### config.mk
export PLATFORM = ihp-sg13g2
export DESIGN_NAME = mlu_result_fifo_flat
export DESIGN_NICKNAME = d
export VERILOG_FILES = /design/src/rtl/mlu_result_fifo_if.sv /design/src/rtl/mlu_result_fifo.sv /design/src/flat_wrapper.sv
export SDC_FILE = /design/constraint.sdc
export NUM_CORES = 1
export LEC_CHECK = 0
export BUFFER_PORTS_ARGS = -buffer_cell sg13g2_buf_2
export CAP_MARGIN = 20
export CELL_PAD_IN_SITES_DETAIL_PLACEMENT = 0
export CELL_PAD_IN_SITES_GLOBAL_PLACEMENT = 1
export CORE_MARGIN = 30
export CORE_UTILIZATION = 48
export CTS_BUF_LIST = sg13g2_buf_16
export DETAILED_ROUTE_END_ITERATION = 7
export GPL_TIMING_DRIVEN = 0
export PLACE_DENSITY_LB_ADDON = 0.05
export SYNTH_ARGS = -nofsm -noshare
export SYNTH_HDL_FRONTEND = slang
export SYNTH_SLANG_ARGS = --single-unit
### constraint.sdc
create_clock -name clk -period 1.3 [get_ports clk]
set_input_delay 0 -clock clk [delete_from_list [all_inputs] [get_ports clk]]
set_output_delay 0 -clock clk [all_outputs]
set_load 0.05 [all_outputs]
### src/rtl/mlu_result_fifo_if.sv
// Handshake bundle between the MLU result capture FIFO and its producer/consumer.
// The slave modport is the FIFO side; master is the environment driving it.
interface mlu_result_fifo_if #(
  parameter int DATA_W = 6,
  parameter int ADDR_W = 2
);
  logic              mlu_ready;
  logic [DATA_W-1:0] mlu_result;
  logic              clear;
  logic              out_valid;
  logic              out_ready;
  logic [DATA_W-1:0] out_data;
  logic [ADDR_W:0]   count;
  logic              overflow;

  modport slave (
    input  mlu_ready, mlu_result, clear, out_ready,
    output out_valid, out_data, count, overflow
  );

  modport master (
    output mlu_ready, mlu_result, clear, out_ready,
    input  out_valid, out_data, count, overflow
  );
endinterface

### src/rtl/mlu_result_fifo.sv
// Captures each MLU result on the rising edge of mlu_ready into a FWFT FIFO.
// Latency: capture strobe in cycle T is visible at the head in T+1; full FIFO drops new data (sticky overflow).
module mlu_result_fifo #(
  parameter int DATA_W = 6,
  parameter int DEPTH  = 4,
  parameter int ADDR_W = 2
) (
  input  logic             clk,
  input  logic             reset,
  mlu_result_fifo_if.slave bus
);
  localparam logic [ADDR_W:0]   FULL_CNT = (ADDR_W+1)'(DEPTH);
  localparam logic [ADDR_W:0]   CNT_ONE  = (ADDR_W+1)'(1);
  localparam logic [ADDR_W-1:0] PTR_ONE  = ADDR_W'(1);

  logic [DATA_W-1:0] mem [DEPTH];

  logic              ready_q;
  logic [ADDR_W-1:0] wr_ptr_q, wr_ptr_d;
  logic [ADDR_W-1:0] rd_ptr_q, rd_ptr_d;
  logic [ADDR_W:0]   count_q,  count_d;
  logic              ovf_q,    ovf_d;

  logic capture, empty, full, pop, push, drop;

  // ready_q resets high so a level already asserted at reset release is not an edge
  assign capture = bus.mlu_ready & ~ready_q;
  assign empty   = (count_q == '0);
  assign full    = (count_q == FULL_CNT);
  assign pop     = ~empty & bus.out_ready;
  assign push    = capture & (~full | pop);
  assign drop    = capture & full & ~pop;

  always_comb begin
    wr_ptr_d = wr_ptr_q;
    rd_ptr_d = rd_ptr_q;
    count_d  = count_q;
    ovf_d    = ovf_q;
    if (bus.clear) begin
      wr_ptr_d = '0;
      rd_ptr_d = '0;
      count_d  = '0;
      ovf_d    = 1'b0;
    end else begin
      if (push) wr_ptr_d = wr_ptr_q + PTR_ONE;
      if (pop)  rd_ptr_d = rd_ptr_q + PTR_ONE;
      if (push && !pop)      count_d = count_q + CNT_ONE;
      else if (pop && !push) count_d = count_q - CNT_ONE;
      if (drop) ovf_d = 1'b1;
    end
  end

  always_ff @(posedge clk or negedge reset) begin
    if (!reset) begin
      ready_q  <= 1'b1;
      wr_ptr_q <= '0;
      rd_ptr_q <= '0;
      count_q  <= '0;
      ovf_q    <= 1'b0;
    end else begin
      ready_q  <= bus.mlu_ready;
      wr_ptr_q <= wr_ptr_d;
      rd_ptr_q <= rd_ptr_d;
      count_q  <= count_d;
      ovf_q    <= ovf_d;
    end
  end

  // Storage carries no reset; stale entries are masked by the empty check below.
  always_ff @(posedge clk) begin
    if (push && !bus.clear) mem[wr_ptr_q] <= bus.mlu_result;
  end

  assign bus.out_valid = ~empty;
  assign bus.out_data  = empty ? '0 : mem[rd_ptr_q];
  assign bus.count     = count_q;
  assign bus.overflow  = ovf_q;
endmodule

### src/flat_wrapper.sv
// flat-port wrapper written by rule: the top's interface ports become plain ports
module mlu_result_fifo_flat 
#(
  parameter int DATA_W = 6,
  parameter int DEPTH  = 4,
  parameter int ADDR_W = 2
)
  (clk, reset, bus_mlu_ready, bus_mlu_result, bus_clear, bus_out_ready, bus_out_valid, bus_out_data, bus_count, bus_overflow);
  mlu_result_fifo_if #(.DATA_W(DATA_W), .ADDR_W(ADDR_W)) bus_i ();
  input  logic clk;
  input  logic reset;
  input wire logic [$bits(bus_i.mlu_ready)-1:0] bus_mlu_ready;
  input wire logic [$bits(bus_i.mlu_result)-1:0] bus_mlu_result;
  input wire logic [$bits(bus_i.clear)-1:0] bus_clear;
  input wire logic [$bits(bus_i.out_ready)-1:0] bus_out_ready;
  output wire logic [$bits(bus_i.out_valid)-1:0] bus_out_valid;
  output wire logic [$bits(bus_i.out_data)-1:0] bus_out_data;
  output wire logic [$bits(bus_i.count)-1:0] bus_count;
  output wire logic [$bits(bus_i.overflow)-1:0] bus_overflow;
  assign bus_i.mlu_ready = bus_mlu_ready;
  assign bus_i.mlu_result = bus_mlu_result;
  assign bus_i.clear = bus_clear;
  assign bus_i.out_ready = bus_out_ready;
  assign bus_out_valid = bus_i.out_valid;
  assign bus_out_data = bus_i.out_data;
  assign bus_count = bus_i.count;
  assign bus_overflow = bus_i.overflow;
  mlu_result_fifo #(.DATA_W(DATA_W), .DEPTH(DEPTH), .ADDR_W(ADDR_W)) u_core (.clk(clk), .reset(reset), .bus(bus_i));
endmodule
==> impl_metrics.toml, run 1 <==
[grt]
grt_pass1_wl_mm = 8.19
track_usage_pct = 3.96
use_metal4_pct = 0
antenna_found_initial = 0
grt_max_degree = 9
grt_pass1_vias = 1224
use_metal3_pct = 6.18
busiest_layer = "Metal2"
grt_use_metal2_pct = 10.1
overflow = 0

[timing]
final-max-slew-violation-count = 0
fin_ws_ps = 130
fin_crit_sh_pct = 90.0
fin_skew_ps = 2.37
drv_fanout = 0
setup-violations-final = 0
rsz0062_at_grt = "false"
worst_slew_pin_slew_ps = 363
relSlewSlack_pct = 85.5
finalHoldViolCount = 0
finalCriticalPeriod_ps = 1170
max_clock_freq_mhz = 855

[floorplan]
io_pins = 22
dieHeight_um = 138
rows = 20
die_w_um = 138
initial_core_util_pct = 50.2
die_area_um2 = 19200
core_area_um2 = 5880
nWellTaps = 0

[clocking]
numCtsBuffers = 9
cts_root_buffer = "buf_16"
clockBufferDepth = 2
cts.sinks = 33
cts_tree = "done"
cts_max_level = 3
clkTransAtPathRegs_ps = 20
insertion_delay_ps = 160

[yosys]
synthSimpleGateAreaFrac_pct = 11.8
synth_comb_area_leader = "multiplexers"
ys_types = 28
synthXorXnorAreaFrac_pct = 1.48
ys.flop_type = "dfrbpq_1"
synthTopCellsByArea = "dfrbpq_1 (55%), mux2_2 (8.8%), mux4_1 (7.7%)"
synth.area.mux_share_pct = 23.9
ys_seq_area_share_pct = 54.8
ys.warnings.count = 1
synth_top_area_cell = "dfrbpq_1"
synth_area_um2 = 2950
synthCells = 129
synth_compound_area_share_pct = 3.81
avgSynthCellArea_um2 = 22.9
synth_top_area_share_pct = 54.8
synth_seq_cells = 33

[worst_setup_path]
cp.arrival_ps = 1210
critPathRequiredTime_ps = 1340
worst-path-max-fanout = 8
reg2regPathDepth = 6
worst_setup_path_start_kind = "register"
worstSetupPathType = "reg2reg"
end_kind = "register"

[power_and_ir_drop]
ir_drop_uv = 6070
power_density_nw_per_um2 = 855
finalPower_mw = 3.29
leakage_nw = 158

[layout]
layout_commonest_cell = "dfrbpq_1"
antennaDiodeCount = 0
postLayoutCoreUtil_pct = 65.5
final_cell_mix = "dfrbpq_1 (33), buf_2 (26), tiehi (24)"
fillerInstances = 268
area_growth_pct = 30.4
final_cells = 198
drive_gt1_share_pct = 27.8
layout.nets = 204

[detailed_routing]
post-route-drc-count = 0
drt_iter0_drc = 68
routed_wl_mm = 5.14
wire_per_inst_um = 26.0
via_count = 1082
first_pass_iters = 4
routed_via_density = 5.46
ant_nets = 0

[flow_run]
drv_cap = 0

[hold_path]
min_path_type = "in2async"

[place]
dp_cells = 176
routabilityCongestion = 0.485
place_hpwl_mm = 3.62
port_buffers = 19
dpl_worst_slack_ps = -99.2

[outcome]
outcome = "complete, no violations"
## registers in the layout, indices dropped and copies added, names as in the netlist
signal	cells
u_core.wr_ptr_q	2
u_core.bus.overflow	1
u_core.rd_ptr_q	2
u_core.mem	24
u_core.ready_q	1
u_core.bus.count	3
## per-stage QoR
step / hold WS [ps] / area (um^2) / setup TNS [ps]
2_1_floorplan: 50.8 / 3120 / 0
3_3_place_gp: 154 / 3290 / -336
3_5_place_dp: 141 / 3330 / -1170
4_1_cts: 14.8 / 3840 / 0
5_1_grt: 14.9 / 3850 / 0
6_report: 24.3 / 3850 / 0
## area by class of cell
type                            instances  area [um^2]  share of cell area, %
Multi-Input combinational cell         80         1210                   31.4
Tie cell                               24          174                   4.53
Timing Repair Buffer                   30          279                   7.26
Buffer                                  7         78.0                   2.03
Clock inverter                          7         38.1                  0.990
Sequential cell                        33         1620                   42.0
Inverter                                8         43.5                   1.13
Clock buffer                            9          408                   10.6
## Yosys cell counts (2+ instances only)
cell type / number
mux2_1: 12
inv_1: 8
mux4_1: 6
a21o_1: 2
xor2_1: 2
nand2_1: 4
and2_1: 8
a21oi_1: 4
o21ai_1: 4
nor2_1: 4
nor3_1: 2
nand4_1: 3
nor4_2: 2
buf_1: 5
nand3_1: 6
dfrbpq_1: 33
mux2_2: 13
## logic make-up after synthesis
logic type | count (synthesis)
simple gates | 35
flops | 33
mux | 31
buf+inv | 15
compound gates | 11
xor+xnor | 3
other cells | 1
## where the power goes
part	switching [mW]	total [mW]	internal [mW]
clock network	0.370	1.39	1.02
registers	0.0456	1.60	1.55
logic	0.129	0.300	0.171
total	0.545	3.29	2.74
## critical path, cell delays in order, from the launching register on
cell and delay (ps):
dfrbpq_1 180, buf_2 120, nor2_1 90, a21o_1 160
nor4_2 160, buf_2 160, mux2_2 190
## path summary, 6_finish.rpt
| path | slack [ps] | endpoint | from |
|---|---|---|---|
| max | 130 | u_core.mem[2][3]$_DFFE_PP_ | u_core.bus.count[1]$_DFFE_PN0P_ |
| min | 20 | u_core.rd_ptr_q[1]$_DFFE_PN0P_ | reset |
| max reg2reg | 130 | u_core.mem[2][3]$_DFFE_PP_ | u_core.bus.count[1]$_DFFE_PN0P_ |
| min reg2reg | 300 | u_core.bus.overflow$_DFFE_PN0P_ | u_core.bus.overflow$_DFFE_PN0P_ |
| max in group asynchronous | 950 | u_core.bus.count[1]$_DFFE_PN0P_ | reset |
| min in group clk | 60 | u_core.mem[3][2]$_DFFE_PP_ | bus_mlu_result[2] |
## per-layer routing
metal,vias to the layer above,routed length (um)
Metal5,-,18
Metal4,2,18
Metal3,11,2220
Metal2,468,2880
Metal1,601,-
## timing repair
| action | in CTS | in global routing |
|---|---|---|
| gates resized for setup | 0 | 3 |
| hold buffers | 2 | 0 |
| endpoints found under the hold margin | 2 | 0 |
| pin swaps | 2 | 0 |
| setup endpoints to repair | 12 | 14 |
| setup buffers | 4 | 0 |
Note: power is estimated with default switching activity, not from simulation.
==> run 2: changes to the inputs <==
--- a/config.mk
+++ b/config.mk
@@ -7,5 +7,4 @@
 export LEC_CHECK = 0
 export BUFFER_PORTS_ARGS = -buffer_cell sg13g2_buf_2
-export CAP_MARGIN = 20
 export CELL_PAD_IN_SITES_DETAIL_PLACEMENT = 0
 export CELL_PAD_IN_SITES_GLOBAL_PLACEMENT = 1
==> constraint.sdc (replaced) <==
create_clock -name clk -period 1.3 [get_ports clk]
set_input_delay 0.13 -clock clk [delete_from_list [all_inputs] [get_ports clk]]
set_output_delay 0.13 -clock clk [all_outputs]
set_load 0.05 [all_outputs]
==> run 2 against run 1 <==
First-iteration DRC count up 13%; critical path depth down 3; register-to-register slack about the same; critical endpoint is now bus_out_data[2]; clock power about the same; routed wire length down 0.21%; count of clock-buffer cells in the layout unchanged; clock skew about the same; global-route usage about the same; largest power group unchanged; combinational power down 4%; design area down 0.99%; highest routed layer unchanged.
==> impl_metrics.toml, run 2 (synthesis gave the netlist of run 1 again) <==
[worst_setup_path]
max_stage_delay_ps = 410
worstSetupPathType = "reg2out"
crit_family = "flip-flops"
crit_cells = 3
worst-path-max-fanout = 8
crit_slowest_cell = "dfrbpq_1"
worst_setup_path_start_kind = "register"
cp_num_buf_inv = 1
reg2regPathDepth = 6
cp.arrival_ps = 1100
crit_chain = "mux4_1 > and2_1 > buf_2"
end_kind = "primary output"
critPathRequiredTime_ps = 1170

[clocking]
numCtsBuffers = 9
clkTransAtPathRegs_ps = 20
insertion_delay_ps = 160
clockBufferDepth = 2
cts_max_level = 3
cts_tree = "done"
cts.sinks = 33
cts_root_buffer = "buf_16"
cts-hold-fix-buffers = 0

[place]
place_hpwl_mm = 3.62
dp_cells = 176
port_buffers = 19
routabilityCongestion = 0.485

[flow_run]
drv_cap = 0

[floorplan]
nWellTaps = 0
core_area_um2 = 5880
io_pins = 22
dieHeight_um = 138
initial_core_util_pct = 50.2
die_w_um = 138
rows = 20
die_area_um2 = 19200

[layout]
postLayoutCoreUtil_pct = 64.8
antennaDiodeCount = 0
layout_commonest_cell = "dfrbpq_1"
drive_gt1_share_pct = 28.7
layout.nets = 201
fillerInstances = 270
final_cells = 195
final_cell_mix = "dfrbpq_1 (33), buf_2 (27), tiehi (24)"
largest_reg_flops = 24
largest-register = "u_core.mem"
area_growth_pct = 29.1

[hold_path]
worst_hold_path.num_cells = 2
min_path_type = "in2reg"

[timing]
finalHoldViolCount = 0
hold_ws_ps = 109
worst_slew_pin_slew_ps = 365
finalCriticalPeriod_ps = 1230
relSlewSlack_pct = 85.4
max_clock_freq_mhz = 813
drv_fanout = 0
setup-violations-final = 0
final-max-slew-violation-count = 0
fin_crit_sh_pct = 94.6
rsz0062_at_grt = "false"
fin_skew_ps = 2.31

[detailed_routing]
drt_iter0_drc = 77
route.metal4.wl_um = 15
first_pass_iters = 4
wl_metal2_mm = 2.88
routed_via_density = 5.45
wire_per_inst_um = 26.3
routed_wl_mm = 5.13
via_count = 1063
post-route-drc-count = 0
dr_wl_metal3_mm = 2.22
ant_nets = 0

[grt]
track_usage_pct = 3.95
grt_pass1_wl_mm = 8.15
grt_pass1_vias = 1213
overflow = 0
grt_max_degree = 9
antenna_found_initial = 0

[power_and_ir_drop]
leakage_nw = 159
power_density_nw_per_um2 = 862
ir_drop_uv = 5740
finalPower_mw = 3.29

[outcome]
outcome = "complete, no violations"
-- run 2: cell types whose count changed in the layout (fill, tap and decap cells not counted), sizes merged --
cell | previous run | this run
dlygate4sd3 | 2 | 0
buf | 44 | 43
-- run 2: layout make-up --
class | instances | area, um^2 | share of cell area (%)
Sequential cell | 33 | 1620 | 42.4
Multi-Input combinational cell | 80 | 1210 | 31.8
Clock buffer | 9 | 408 | 10.7
Timing Repair Buffer | 28 | 249 | 6.52
Tie cell | 24 | 174 | 4.57
Buffer | 6 | 70.8 | 1.86
Inverter | 8 | 43.5 | 1.14
Clock inverter | 7 | 38.1 | 1.00
-- run 2: power breakdown --
part	internal [mW]	switching, mW	total [mW]
Sequential	1.55	0.0524	1.61
Clock	1.02	0.370	1.39
Combinational	0.167	0.122	0.289
Total	2.74	0.544	3.29
-- run 2: per-stage QoR --
stage	setup WS [ps]	setup TNS [ps]	instance area [um^2]
2_1_floorplan	40.4	0	3120
3_3_place_gp	-36.7	-336	3290
3_5_place_dp	-99.2	-1170	3330
4_1_cts	44.7	0	3800
5_1_grt	18.8	0	3810
6_report	69.6	0	3810
-- run 2: final timing paths --
kind                                              endpoint                            start  slack (ps)
max                                        bus_out_data[2]   u_core.rd_ptr_q[0]$_DFFE_PN0P_          70
min                         u_core.rd_ptr_q[1]$_DFFE_PN0P_                        bus_clear         110
max reg2reg                     u_core.mem[2][3]$_DFFE_PP_  u_core.bus.count[1]$_DFFE_PN0P_         130
min reg2reg                u_core.bus.overflow$_DFFE_PN0P_  u_core.bus.overflow$_DFFE_PN0P_         300
max in group asynchronous  u_core.bus.count[1]$_DFFE_PN0P_                            reset         830
min in group asynchronous   u_core.rd_ptr_q[1]$_DFFE_PN0P_                            reset         150
-- run 2: worst reg2reg max path: stages, from the launching register on --
cell,delay (ps)
dfrbpq_1,180
buf_2,120
nor2_1,90
a21o_1,160
nor4_2,160
buf_2,150
mux2_2,180
-- run 2: repair_timing --
item,CTS,global route
resized for setup,1,3
pin swaps,2,0
setup endpoints to repair,13,17
setup buffers,4,0
hold endpoints to repair,0,0
-- run 2: layer usage --
metal | part of all wire [%] | track usage [%]
Metal5 | 0.35 | 0
Metal4 | 0.29 | 0
Metal2 | 56 | 10.1
Metal3 | 43 | 6.16
==> run 3: changes to the inputs <==
- GPL_TIMING_DRIVEN: 0 -> unset
- RECOVER_POWER: unset -> 100
==> run 3 against run 2 <==
Non-clock buffer count down 1; sequential cell count is the same; sequential power hardly changed; critical path depth did not move; clock skew about the same; highest routed layer is now Metal4; cell count is 0.51% lower; register-to-register slack barely moved; hold slack better by 26 ps; design area shrank 0.90%; global-route usage down 0.22 points.
==> impl_metrics.toml, run 3 (synthesis gave the netlist of run 1 again) <==
[worst_setup_path]
end_kind = "primary output"
worst_setup_path_start_kind = "register"
cp.arrival_ps = 1060
worstSetupPathType = "reg2out"
critPathRequiredTime_ps = 1170
worst-path-max-fanout = 7

[place]
routabilityCongestion = 0.480
port_buffers = 21
place_area_um2 = 3330
place_hpwl_mm = 3.79

[layout]
layout_commonest_cell = "dfrbpq_1"
multi_input_area_um2 = 1210
finalInstanceArea_um2 = 3780
fillerInstances = 282
final_cell_mix = "dfrbpq_1 (33), tiehi (24), buf_1 (17)"
antennaDiodeCount = 0
layout.nets = 200
largest-register = "u_core.mem"
drive_gt1_share_pct = 22.7
area_growth_pct = 27.9
seq_area_um2 = 1620
largest_reg_flops = 24

[timing]
max_clock_freq_mhz = 841
worst_slew_pin_slew_ps = 327
relSlewSlack_pct = 87.0
finalCriticalPeriod_ps = 1190
fin_skew_ps = 1.97
fin_crit_sh_pct = 91.4
final-max-slew-violation-count = 0
finalHoldViolCount = 0
setup_tns_ps = 0
setup-violations-final = 0
rsz0062_at_grt = "false"
drv_fanout = 0

[detailed_routing]
routed_wl_mm = 5.06
routed_via_density = 5.60
post-route-drc-count = 0
wl_metal2_mm = 2.64
route.metal4.wl_um = 43
wire_per_inst_um = 26.1
drt_iter0_drc = 55
dr_wl_metal3_mm = 2.38
via_count = 1086
ant_nets = 0
first_pass_iters = 4

[power_and_ir_drop]
ir_drop_uv = 10700
leakage_nw = 160
power_density_nw_per_um2 = 869

[clocking]
cts_root_buffer = "buf_16"
cts-hold-fix-buffers = 0
clockBufferDepth = 2
cts_tree = "done"
insertion_delay_ps = 160
cts_max_level = 3
clkTransAtPathRegs_ps = 20
cts.sinks = 33
numCtsBuffers = 9

[floorplan]
io_pins = 22
dieHeight_um = 138
initial_core_util_pct = 50.2
die_w_um = 138
rows = 20
die_area_um2 = 19200
nWellTaps = 0
core_area_um2 = 5880

[grt]
grt_pass1_vias = 1191
grt_pass1_wl_mm = 7.78
overflow = 0
antenna_found_initial = 0
track_usage_pct = 3.73
grt_max_degree = 9

[flow_run]
drv_cap = 0

[hold_path]
min_path_type = "in2reg"

[outcome]
outcome = "complete, no violations"
[run 3: stage by stage]
step | hold WS, ps | instances | total power [mW] | util [%] | setup slack (ps)
6_report | 135 | 194 | 3.28 | 64.2 | 111
5_1_grt | 136 | 194 | 3.39 | 64.2 | 30.3
4_1_cts | 119 | 193 | 3.31 | 64.3 | 23.8
3_5_place_dp | 289 | 177 | 1.91 | 56.7 | 47.9
3_3_place_gp | 281 | 177 | 1.90 | 56.7 | 105
2_1_floorplan | 181 | 152 | 1.83 | - | 40.4
[run 3: worst max-delay path: stages (launching register included)]
cell      delay [ps]
dfrbpq_1         380
mux4_1           310
and2_1            80
buf_2            130
[run 3: final timing paths]
check / start / endpoint / slack (ps) / cells after the start
worst min register to register: u_core.bus.overflow$_DFFE_PN0P_ / u_core.bus.overflow$_DFFE_PN0P_ / 290 / 2
worst max-delay path: u_core.rd_ptr_q[0]$_DFFE_PN0P_ / bus_out_data[2] / 110 / 3
worst min-delay path: bus_clear / u_core.rd_ptr_q[0]$_DFFE_PN0P_ / 130 / 2
max in group asynchronous: reset / u_core.rd_ptr_q[1]$_DFFE_PN0P_ / 850 / 2
worst max register to register: u_core.bus.count[2]$_DFFE_PN0P_ / u_core.mem[0][1]$_DFFE_PP_ / 140 / 5
min in group asynchronous: reset / u_core.bus.overflow$_DFFE_PN0P_ / 150 / 1
[run 3: where the power goes]
part	internal [mW]	switching (mW)	total, mW
sequential	1.55	0.0561	1.61
clock	1.02	0.369	1.39
combinational	0.162	0.120	0.282
total	2.74	0.545	3.28
[run 3: per-layer routing]
metal   share of wire (%)  vias to the layer above  global-route usage, %
Metal3                 47                        9                   6.46
Metal5                  0                        -                      0
Metal4               0.85                        0                      0
Metal1                  -                      591                      -
Metal2                 52                      486                   8.70
[run 3: what timing repair did]
action                     CTS  global route
resized for setup            0             2
setup buffers                0             1
setup endpoints to repair    0             9
[run 3: final cells by class]
type	instances	share of cell area, %
Timing Repair Buffer	33	7.50
Clock buffer	9	10.8
Inverter	8	1.15
Multi-Input combinational cell	80	32.1
Clock inverter	7	1.01
Sequential cell	33	42.8
Tie cell	24	4.61
